<file path="src/rtl/core_axi_bridge.sv">
// Bridges one core SRAM-style port to a single-beat AXI4 master.
// One load/store is in flight at a time, and the core is stalled through sync until it completes.
module core_axi_bridge #(
    parameter int          CPU_ADDR_BITS = 14,
    parameter logic [31:0] BASE_ADDR     = 32'h0000_0000
) (
    input  logic                     clk,
    input  logic                     rst,
    input  logic                     cpu_req_r,
    input  logic [CPU_ADDR_BITS-1:0] cpu_addr,
    input  logic [3:0]               cpu_write_en,
    input  logic [31:0]              cpu_wdata,
    output logic [31:0]              cpu_rdata,
    output logic                     sync,
    output logic                     bus_err,
    output logic [31:0]              araddr,
    output logic                     arvalid,
    input  logic                     arready,
    input  logic [31:0]              rdata,
    input  logic [1:0]               rresp,
    input  logic                     rvalid,
    output logic                     rready,
    output logic [31:0]              awaddr,
    output logic                     awvalid,
    input  logic                     awready,
    output logic [31:0]              wdata,
    output logic [3:0]               wstrb,
    output logic                     wvalid,
    input  logic                     wready,
    input  logic [1:0]               bresp,
    input  logic                     bvalid,
    output logic                     bready
);

    // state | meaning
    // IDLE  | waiting for a core request
    // RADDR | AR channel valid, waiting for arready
    // RDATA | rready high, waiting for rvalid
    // WADDR | AW and W valid, each dropped after its own handshake
    // WRESP | bready high, waiting for bvalid
    // DONE  | single unstalled cycle so the core pipeline advances
    typedef enum logic [2:0] {
        IDLE  = 3'd0,
        RADDR = 3'd1,
        RDATA = 3'd2,
        WADDR = 3'd3,
        WRESP = 3'd4,
        DONE  = 3'd5
    } state_t;

    state_t      r_state;
    state_t      w_next;
    logic [31:0] r_addr;
    logic [31:0] r_wdata;
    logic [3:0]  r_wstrb;
    logic [31:0] r_rdata;
    logic        r_aw_done;
    logic        r_w_done;
    logic        r_bus_err;
    logic        w_is_wr;
    logic        w_new_req;
    logic        w_accept;

    assign w_is_wr   = |cpu_write_en;
    assign w_new_req = cpu_req_r | w_is_wr;
    assign w_accept  = (r_state == IDLE) && w_new_req;

    assign araddr    = r_addr;
    assign awaddr    = r_addr;
    assign wdata     = r_wdata;
    assign wstrb     = r_wstrb;
    assign cpu_rdata = r_rdata;
    assign bus_err   = r_bus_err;

    always_comb begin
        w_next  = r_state;
        sync    = 1'b0;
        arvalid = 1'b0;
        rready  = 1'b0;
        awvalid = 1'b0;
        wvalid  = 1'b0;
        bready  = 1'b0;
        case (r_state)
            IDLE: begin
                if (w_new_req) begin
                    sync   = 1'b1;
                    w_next = w_is_wr ? WADDR : RADDR;
                end
            end
            RADDR: begin
                sync    = 1'b1;
                arvalid = 1'b1;
                if (arready) w_next = RDATA;
            end
            RDATA: begin
                sync   = 1'b1;
                rready = 1'b1;
                if (rvalid) w_next = DONE;
            end
            WADDR: begin
                sync    = 1'b1;
                awvalid = ~r_aw_done;
                wvalid  = ~r_w_done;
                if ((r_aw_done | awready) && (r_w_done | wready)) w_next = WRESP;
            end
            WRESP: begin
                sync   = 1'b1;
                bready = 1'b1;
                if (bvalid) w_next = DONE;
            end
            DONE:    w_next = IDLE;
            default: w_next = IDLE;
        endcase
    end

    always_ff @(posedge clk or negedge rst) begin
        if (!rst) begin
            r_state   <= IDLE;
            r_addr    <= 32'h0;
            r_wdata   <= 32'h0;
            r_wstrb   <= 4'h0;
            r_rdata   <= 32'h0;
            r_aw_done <= 1'b0;
            r_w_done  <= 1'b0;
            r_bus_err <= 1'b0;
        end else begin
            r_state   <= w_next;
            r_bus_err <= ((r_state == RDATA) && rvalid && (rresp != 2'b00)) ||
                         ((r_state == WRESP) && bvalid && (bresp != 2'b00));
            // Payload is latched once so later core input changes cannot disturb AXI.
            if (w_accept) begin
                r_addr    <= {BASE_ADDR[31:CPU_ADDR_BITS+2], cpu_addr, 2'b00};
                r_wdata   <= cpu_wdata;
                r_wstrb   <= cpu_write_en;
                r_aw_done <= 1'b0;
                r_w_done  <= 1'b0;
            end
            if (r_state == WADDR) begin
                if (awvalid && awready) r_aw_done <= 1'b1;
                if (wvalid && wready)   r_w_done  <= 1'b1;
            end
            if ((r_state == RDATA) && rvalid) r_rdata <= rdata;
        end
    end

endmodule

</file>
<file path="config.mk">
export PLATFORM = asap7
export DESIGN_NAME = core_axi_bridge
export DESIGN_NICKNAME = d
export VERILOG_FILES = /design/src/rtl/core_axi_bridge.sv
export SDC_FILE = /design/constraint.sdc
export NUM_CORES = 1
export LEC_CHECK = 0
export ABC_AREA = 0
export ABC_CLOCK_PERIOD_IN_PS = 643
export BUFFER_PORTS_ARGS = -buffer_cell BUFx4_ASAP7_75t_R
export CAP_MARGIN = 15
export CORE_MARGIN = 1
export CORE_UTILIZATION = 52
export CORNER = TC
export DETAILED_ROUTE_END_ITERATION = 8
export GPL_TIMING_DRIVEN = 0
export PLACE_DENSITY = 0.87
export SYNTH_ARGS = -nofsm -noshare
export SYNTH_HDL_FRONTEND = slang
export SYNTH_SLANG_ARGS = --single-unit
</file>
<file path="constraint.sdc">
# times in ps, capacitances in fF
create_clock -name clk -period 643 [get_ports clk]
set_clock_uncertainty 10 [all_clocks]
set_input_delay 96.45 -clock clk [delete_from_list [all_inputs] [get_ports clk]]
set_output_delay 96.45 -clock clk [all_outputs]
set_load 0.5 [all_outputs]
</file>
==> flow_summary.json, run 1 <==
{
  "status": "finished clean",
  "setup_violations": 0,
  "synth_cell_types": 25,
  "ios": 233,
  "path_cells": "INVx1, AND3x1, AND2x2, BUFx4",
  "endpoint_kind": "primary output",
  "crit_fanout": 7,
  "drc": 0,
  "irDropWorstVdd_mv": 5.66,
  "num_vias": 4782,
  "min_period_over_period_pct": 58.6,
  "cts_sinks": 88,
  "synth_area_leader_cell": "DFFASRHQNx1",
  "p_leak_uw": 0.0686,
  "path_clk_slew_ps": 23,
  "cp.required_ps": 537,
  "netlist_area_sq_um": 61.8,
  "yosys_warnings": 1,
  "gp_congestion": 0.556,
  "slew_headroom_pct": 17.8,
  "start_util_pct": 52.8,
  "grt_pass1_vias": 4826,
  "drive_gt1_share_pct": 40.8,
  "synthTopCellsByArea": "DFFASRHQNx1, NOR2x1, AO21x1",
  "cp.arrival_ps": 271,
  "hp-class": "in -> async",
  "postCtsSetupBuffers": 0,
  "finalCriticalPeriod_ps": 377,
  "start_kind": "flip-flop",
  "final_cell_mix": "BUFx4, INVx1, DFFASRHQNx1, TIEHIx1, NOR2x1",
  "clock_path_buffers": 2,
  "cap_violations": 0,
  "grt_pass1_wl_microns": 2200,
  "wl_microns": 1390,
  "tritoncts": "done",
  "numCtsBuffers": 9,
  "die_y_microns": 12.9,
  "core.rowCount": 40,
  "diodes": 0,
  "layout_setup_ws_ps": 266,
  "numPortBuffers": 196,
  "grt.total_usage_pct": 10.2,
  "die-area_sq_um": 167,
  "yosysTopAreaCellShare_pct": 53.9,
  "dieWidth_microns": 12.9,
  "tightest_slew_ps": 263,
  "drv_slew": 0,
  "final_nets": 872,
  "ys_seq_area_share_pct": 53.9,
  "hold_violations": 0,
  "slowest_delay_ps": 85,
  "drt_pass1_iterations": 3,
  "grt_max_degree": 89,
  "drt-vias-per-instance": 5.55,
  "grt_overflow": 0,
  "cts_root_buf": "BUFx4",
  "synthCells": 449,
  "core_area_sq_um": 117,
  "rsz0062_at_grt": "false",
  "detail-route-antenna-nets": 0,
  "fmax_mhz": 2650,
  "wl_per_cell_microns": 1.62,
  "layout_commonest_cell": "BUFx4",
  "whs_ps": 45.3,
  "p_per_area_nw_per_um2": 10200,
  "dp_hpwl_microns": 1130,
  "setup_tns_ps": 0,
  "cts_htree_levels": 3,
  "clock_latency_ps": 62,
  "dr.first_iter.drc_count": 79,
  "syn_to_final_growth_pct": 47.3,
  "cpMaxStageDelayCell": "DFFASRHQNx1",
  "synth-seq-cells": 88,
  "dp_slack_ps": 281,
  "post_synth.cell_area_avg_sq_um": 0.138,
  "hold_buffers": 0,
  "post_cts_resized": 0,
  "critical_path_class": "reg -> out"
}
-- sequential cells by signal (all words and copies together) (netlist names) --
| name | count |
|---|---|
| araddr | 14 |
| wdata | 32 |
| r_state | 3 |
| bus_err | 1 |
| cpu_rdata | 32 |
| r_aw_done | 1 |
| wstrb | 4 |
| r_w_done | 1 |
-- final cells by class --
cell class / count / area (sq um)
Sequential cell: 88 / 33.4
Tie cell: 124 / 5.42
Tap cell: 80 / 2.33
Multi-Input combinational cell: 198 / 18.2
Clock buffer: 14 / 1.59
Inverter: 90 / 3.98
Timing Repair Buffer: 196 / 20.0
Fill cell: 570 / 26.1
Buffer: 71 / 6.23
-- per-layer routing --
layer	share of wire, %	routed length (microns)	GRT usage [%]	vias to the layer above
M7	0	0	0	-
M6	0	0	0	0
M5	8.0	112	5.44	0
M4	17	230	5.58	134
M3	45	621	18.7	435
M2	31	428	21.3	2374
M1	-	-	-	1839
-- path summary, 6_finish.rpt --
path	start	end	slack [ps]	depth (start not counted)
max in group asynchronous	rst	r_aw_done$_DFF_PN0_	497	1
min	rst	cpu_rdata[16]$_DFFE_PN0P_	45	1
min reg2reg	cpu_rdata[26]$_DFFE_PN0P_	cpu_rdata[26]$_DFFE_PN0P_	62	2
min in group clk	cpu_wdata[16]	wdata[16]$_DFFE_PN0P_	47	2
max reg2reg	r_state[1]$_DFFE_PN0P_	cpu_rdata[9]$_DFFE_PN0P_	373	8
max	r_state[0]$_DFFE_PN0P_	wvalid	266	4
-- per-stage QoR --
step | power, uW | utilization (%) | instance area, sq um | std cells
detailed placement | 846 | 76.4 | 89.5 | 847
floorplan | 632 | - | 67.2 | 571
global placement | 838 | 76.4 | 89.5 | 847
finish | 932 | 77.7 | 91.1 | 861
CTS | 937 | 77.7 | 91.1 | 861
global route | 969 | 77.7 | 91.1 | 861
-- worst max-delay path: cells and delay by family (launching register included) --
kind / cells / cell delay [ps]
buf+inv: 2 / 63
simple gates: 2 / 59
flops: 1 / 85
-- cell families (layout without fill, tap and decap cells) --
kind of cell           count (synthesis)  after routing  synth area share [%]
buffers and inverters                161            371                  16.5
other                                  2            124                 0.141
flip-flops                            88             88                  53.9
AND/OR/NAND/NOR                      104            104                  15.2
AO/OA/AOI/OAI                         94             94                  14.3
-- power breakdown --
group	internal, uW	switching [uW]	total, uW
sequential	276	58.6	335
clock	43.8	48.1	91.8
combinational	314	191	505
-- cell usage after synthesis (all sizes together) --
library cell and n:
OA21 5, TIELO 1, BUF 71, AND2 4, AND4 1, OR3 2, NAND2 2, TIEHI 1
AO22 2, OR4 3, OAI21 1, NAND3 1, OR5 3, AO21 86, NOR2 84, AND3 4
INV 90, DFFASRHQN 88
Power figures use the tool's default switching activity.
==> run 2, diff against run 1 <==
Settings changed: ABC_AREA 0 to 1, ABC_CLOCK_PERIOD_IN_PS 643 to 330, CORE_UTILIZATION 52 to 44, PLACE_DENSITY 0.87 to 0.78.
Clock period 643 ps to 330 ps, I/O delays scaled along.
==> flow_summary.json, run 2 <==
{
  "final_nets": 975,
  "cap_violations": 0,
  "grt_overflow": 0,
  "drt-vias-per-instance": 5.44,
  "synth_common_cells": "INVx1, NOR2x1, DFFASRHQNx1, AO21x1, BUFx2",
  "cp_top_family": "flip-flops",
  "drv_slew": 0,
  "hold_violations": 0,
  "cp.arrival_ps": 254,
  "final_cell_mix": "BUFx4, BUFx2, INVx1",
  "core.rowCount": 44,
  "numCtsBuffers": 9,
  "slowest_delay_ps": 65,
  "start_util_pct": 44.9,
  "min_period_over_period_pct": 95.0,
  "fmax_mhz": 3190,
  "p_per_area_nw_per_um2": 19400,
  "numPortBuffers": 196,
  "diodes": 0,
  "synth_area_leader_cell": "DFFASRHQNx1",
  "layout_setup_ws_ps": 16.4,
  "dp_slack_ps": 49.4,
  "path_clk_slew_ps": 26,
  "cts_htree_levels": 3,
  "p_leak_uw": 0.0759,
  "wl_per_cell_microns": 1.59,
  "tritoncts": "done",
  "ys_async_sr_fraction_pct": 100,
  "n_fill_cell": 709,
  "cp_num_buf_inv": 2,
  "clock_latency_ps": 65,
  "cpMaxStageDelayCell": "DFFASRHQNx1",
  "cp.required_ps": 271,
  "grt_max_degree": 89,
  "drive_gt1_share_pct": 46.7,
  "path_cells": "BUFx3, NAND2x1, NOR2x1, BUFx4",
  "dieWidth_microns": 14.1,
  "cts_root_buf": "BUFx4",
  "endpoint_kind": "primary output",
  "hp-class": "in -> reg",
  "final_area_sq_um": 100,
  "setup_violations": 0,
  "drt_pass1_iterations": 4,
  "grt_pass1_vias": 4983,
  "finalCriticalPeriod_ps": 314,
  "synthTopCellsByArea": "DFFASRHQNx1, NOR2x1, AO21x1",
  "rsz0062_at_grt": "false",
  "wl_microns": 1550,
  "placed_area_sq_um": 92.1,
  "drc": 0,
  "critical_path_class": "reg -> out",
  "synth_cell_types": 25,
  "die-area_sq_um": 198,
  "status": "finished clean",
  "slew_headroom_pct": 32.4,
  "detail-route-antenna-nets": 0,
  "post_synth.cell_area_avg_sq_um": 0.138,
  "ys_seq_area_share_pct": 52.0,
  "tightest_slew_ps": 216,
  "clock_path_buffers": 2,
  "irDropWorstVdd_mv": 5.49,
  "synth-seq-cells": 88,
  "dp_hpwl_microns": 1160,
  "netlist_area_sq_um": 64.2,
  "core_area_sq_um": 143,
  "synthFlopType": "DFFASRHQNx1",
  "die_y_microns": 14.1,
  "ios": 233,
  "grt_pass1_wl_microns": 2410,
  "start_kind": "flip-flop",
  "dr.first_iter.drc_count": 93,
  "cts_sinks": 88,
  "yosysTopAreaCellShare_pct": 52.0,
  "post-route-util_pct": 70.1,
  "synthCells": 466,
  "whs_ps": 6.27,
  "grt.total_usage_pct": 9.57,
  "syn_to_final_growth_pct": 56.4,
  "crit_fanout": 4,
  "setup_tns_ps": 0,
  "gp_congestion": 0.558,
  "yosys_warnings": 1,
  "num_vias": 5296,
  "layout_commonest_cell": "BUFx4"
}
==> run 2: cell types whose count changed in the layout (fill, tap and decap cells not counted), sizes merged, moves of 5 or more <==
cell,change
INV,+5
NOR2,+12
BUF,+86
NAND2,+10
==> run 2: logic make-up (layout without fill, tap and decap cells) <==
family | after synthesis | count (layout) | share of synthesized area [%]
buffers and inverters | 164 | 462 | 16.2
AND/OR/NAND/NOR | 119 | 119 | 18.0
AO/OA/AOI/OAI | 93 | 93 | 13.8
flip-flops | 88 | 88 | 52.0
other | 2 | 124 | 0.136
==> run 2: power by group <==
group / switching, uW / leakage [uW] / total, uW / internal (uW)
sequential: 114 / 0.0150 / 652 / 538
clock: 102 / 0.00238 / 203 / 102
combinational: 431 / 0.0585 / 1090 / 658
total: 647 / 0.0759 / 1940 / 1300
==> run 2: timing repair <==
action	4_1_cts	5_1_grt
setup endpoints to repair	2	1
endpoints found under the hold margin	55	28
hold buffers	55	28
gates resized for setup	0	1
setup buffers	3	0
==> run 2: per-layer routing <==
| layer | vias to the layer above | GRT usage, % | routed length, microns | part of all wire [%] |
|---|---|---|---|---|
| M4 | 126 | 4.67 | 224 | 14 |
| M3 | 465 | 17.7 | 704 | 46 |
| M6 | 0 | 0 | 0 | 0 |
| M7 | - | 0 | 0 | 0 |
| M2 | 2662 | 20.3 | 512 | 33 |
| M5 | 0 | 4.86 | 105 | 6.8 |
| M1 | 2043 | - | - | - |
==> run 2: cell type report <==
type	instances	area (sq um)	area share [%]
sequential	88	33.4	33.2
timing repair buffer	282	26.3	26.2
multi-input combinational	212	20.4	20.4
buffer	70	6.23	6.20
tie	124	5.42	5.40
inverter	94	4.14	4.13
tap	88	2.57	2.56
clock buffer	15	1.82	1.82
clock inverter	1	0.0729	0.0726
==> run 2: worst reg2reg max path: stages (launching register included) <==
cell,delay [ps]
DFFASRHQNx1,63
BUFx3,28
INVx2,15
NAND3x2,23
NOR2x2,17
BUFx6f,25
BUFx6f,28
NOR2x1,15
AO21x1,20
==> run 2: path summary, 6_finish.rpt <==
path,end,slack [ps],startpoint,cells after the start
max in group asynchronous,cpu_rdata[8]$_DFFE_PN0P_,244,rst,1
worst min-delay path,r_aw_done$_DFF_PN0_,6,awready,2
worst min register to register,cpu_rdata[19]$_DFFE_PN0P_,65,cpu_rdata[19]$_DFFE_PN0P_,2
worst max-delay path,bready,16,r_state[1]$_DFFE_PN0P_,4
worst max register to register,cpu_rdata[12]$_DFFE_PN0P_,68,r_state[1]$_DFFE_PN0P_,8
min in group asynchronous,wdata[30]$_DFFE_PN0P_,13,rst,1
==> run 2: through the flow <==
stage / std cells / power (uW)
6_report: 974 / 1940
5_1_grt: 974 / 2020
4_1_cts: 946 / 1940
3_5_place_dp: 872 / 1720
3_3_place_gp: 872 / 1710
2_1_floorplan: 588 / 1300
==> run 3, diff against run 2 <==
--- a/constraint.sdc
+++ b/constraint.sdc
@@ -5,2 +5,2 @@
 set_output_delay 49.5 -clock clk [all_outputs]
-set_load 0.5 [all_outputs]
+set_load 5 [all_outputs]
==> flow_summary.json, run 3 (synthesis gave the netlist of run 2 again) <==
{
  "fin_cells": 975,
  "cap_violations": 0,
  "grt_pass1_vias": 4983,
  "placed_area_sq_um": 92.1,
  "n_fill_cell": 711,
  "grt_max_degree": 89,
  "die-area_sq_um": 198,
  "start_kind": "flip-flop",
  "wl_microns": 1550,
  "core.rowCount": 44,
  "setup_tns_ps": 0,
  "tightest_slew_ps": 216,
  "finalCriticalPeriod_ps": 319,
  "cts_root_buf": "BUFx4",
  "min_period_over_period_pct": 96.6,
  "dp_hpwl_microns": 1160,
  "whs_ps": 6.27,
  "num_vias": 5286,
  "rsz0062_at_grt": "false",
  "core_area_sq_um": 143,
  "start_util_pct": 44.9,
  "grtUsagem4_pct": 4.67,
  "final_cell_mix": "BUFx4, BUFx2, INVx1",
  "grt_overflow": 0,
  "cts_htree_levels": 3,
  "p_per_area_nw_per_um2": 22800,
  "fmax_mhz": 3140,
  "top_usage_layer": "M2",
  "endpoint_kind": "primary output",
  "final_nets": 976,
  "dp_cells": 872,
  "cts_sinks": 88,
  "power.total_uw": 2290,
  "min_path_cells": 2,
  "setup_violations": 0,
  "syn_to_final_growth_pct": 56.5,
  "clock_path_buffers": 2,
  "gp_congestion": 0.558,
  "critical_path_class": "reg -> out",
  "cp.required_ps": 271,
  "drt-vias-per-instance": 5.42,
  "m3_usage_pct": 17.7,
  "status": "finished clean",
  "r2r_setup_slack_ps": 69,
  "timing.rr.start": "r_state[1]$_DFFE_PN0P_",
  "dieWidth_microns": 14.1,
  "drive_gt1_share_pct": 46.8,
  "grt_pass1_wl_microns": 2410,
  "hp-class": "in -> reg",
  "dr.first_iter.drc_count": 78,
  "p_leak_uw": 0.0761,
  "wl_per_cell_microns": 1.59,
  "ios": 233,
  "register_area_sq_um": 33.4,
  "r2r_cells": 8,
  "drc": 0,
  "irDropWorstVdd_mv": 5.77,
  "slew_headroom_pct": 32.7,
  "final_area_sq_um": 100,
  "crit_fanout": 4,
  "detail-route-antenna-nets": 0,
  "clock_latency_ps": 65,
  "numCtsBuffers": 9,
  "min_to": "r_aw_done$_DFF_PN0_",
  "drt_pass1_iterations": 4,
  "grt.total_usage_pct": 9.57,
  "tritoncts": "done",
  "cp.arrival_ps": 259,
  "drv_slew": 0,
  "layout_commonest_cell": "BUFx4",
  "r2r_end": "cpu_rdata[12]$_DFFE_PN0P_",
  "path_clk_slew_ps": 25,
  "multi_input_area_sq_um": 20.4,
  "die_y_microns": 14.1,
  "hold_start": "awready",
  "numPortBuffers": 196,
  "hold_violations": 0,
  "diodes": 0,
  "use_m2_pct": 20.3
}
run 3: worst max-delay path by stage:
stage,from,end,slack [ps],cells after the start
finish,r_state[1]$_DFFE_PN0P_,bready,11,4
floorplan,r_state[1]$_DFFE_PN0P_,r_state[2]$_DFFE_PN0P_,65,7
detailed placement,r_state[1]$_DFFE_PN0P_,r_state[2]$_DFFE_PN0P_,49,7
global placement,r_state[1]$_DFFE_PN0P_,r_state[2]$_DFFE_PN0P_,55,7
CTS,r_state[2]$_DFFE_PN0P_,wvalid,5,5
global route,r_state[2]$_DFFE_PN0P_,sync,0.7,5
run 3: metrics by stage:
step	utilization (%)	worst slack [ps]
after global routing	70.2	0.735
final	70.2	11.3
after CTS	68.7	4.61
after floorplan	-	64.9
after global placement	64.4	54.6
after detailed placement	64.4	49.4
run 3: critical path, cell delays in order, from the launching register on:
cell         delay (ps)
DFFASRHQNx1          65
BUFx3                30
NAND2x1              31
NOR2x1               28
BUFx4                39
run 3: power breakdown:
part	internal, uW	total, uW	switching, uW
registers	538	652	114
clock network	102	203	102
logic	669	1430	763
total	1310	2290	979
run 3: area by class of cell:
| type | instances | share of cell area, % |
|---|---|---|
| buffer | 70 | 6.20 |
| clock buffer | 15 | 1.81 |
| clock inverter | 1 | 0.0726 |
| inverter | 94 | 4.12 |
| multi-input combinational | 212 | 20.3 |
| sequential | 88 | 33.2 |
| tap | 88 | 2.55 |
| tie | 124 | 5.40 |
| timing repair buffer | 283 | 26.3 |
run 3: timing repair:
action / in CTS / in global routing
endpoints found under the hold margin: 55 / 28
hold buffers: 55 / 28
gates cloned: 0 / 0
endpoints found under the setup margin: 4 / 3
resized for setup: 0 / 1
pin swaps: 0 / 1
setup buffers: 3 / 1
run 3: per-layer routing:
layer / wire [microns] / vias to the layer above
M7: 0 / -
M6: 0 / 0
M5: 106 / 0
M4: 223 / 122
M3: 705 / 455
M2: 515 / 2664
M1: - / 2045
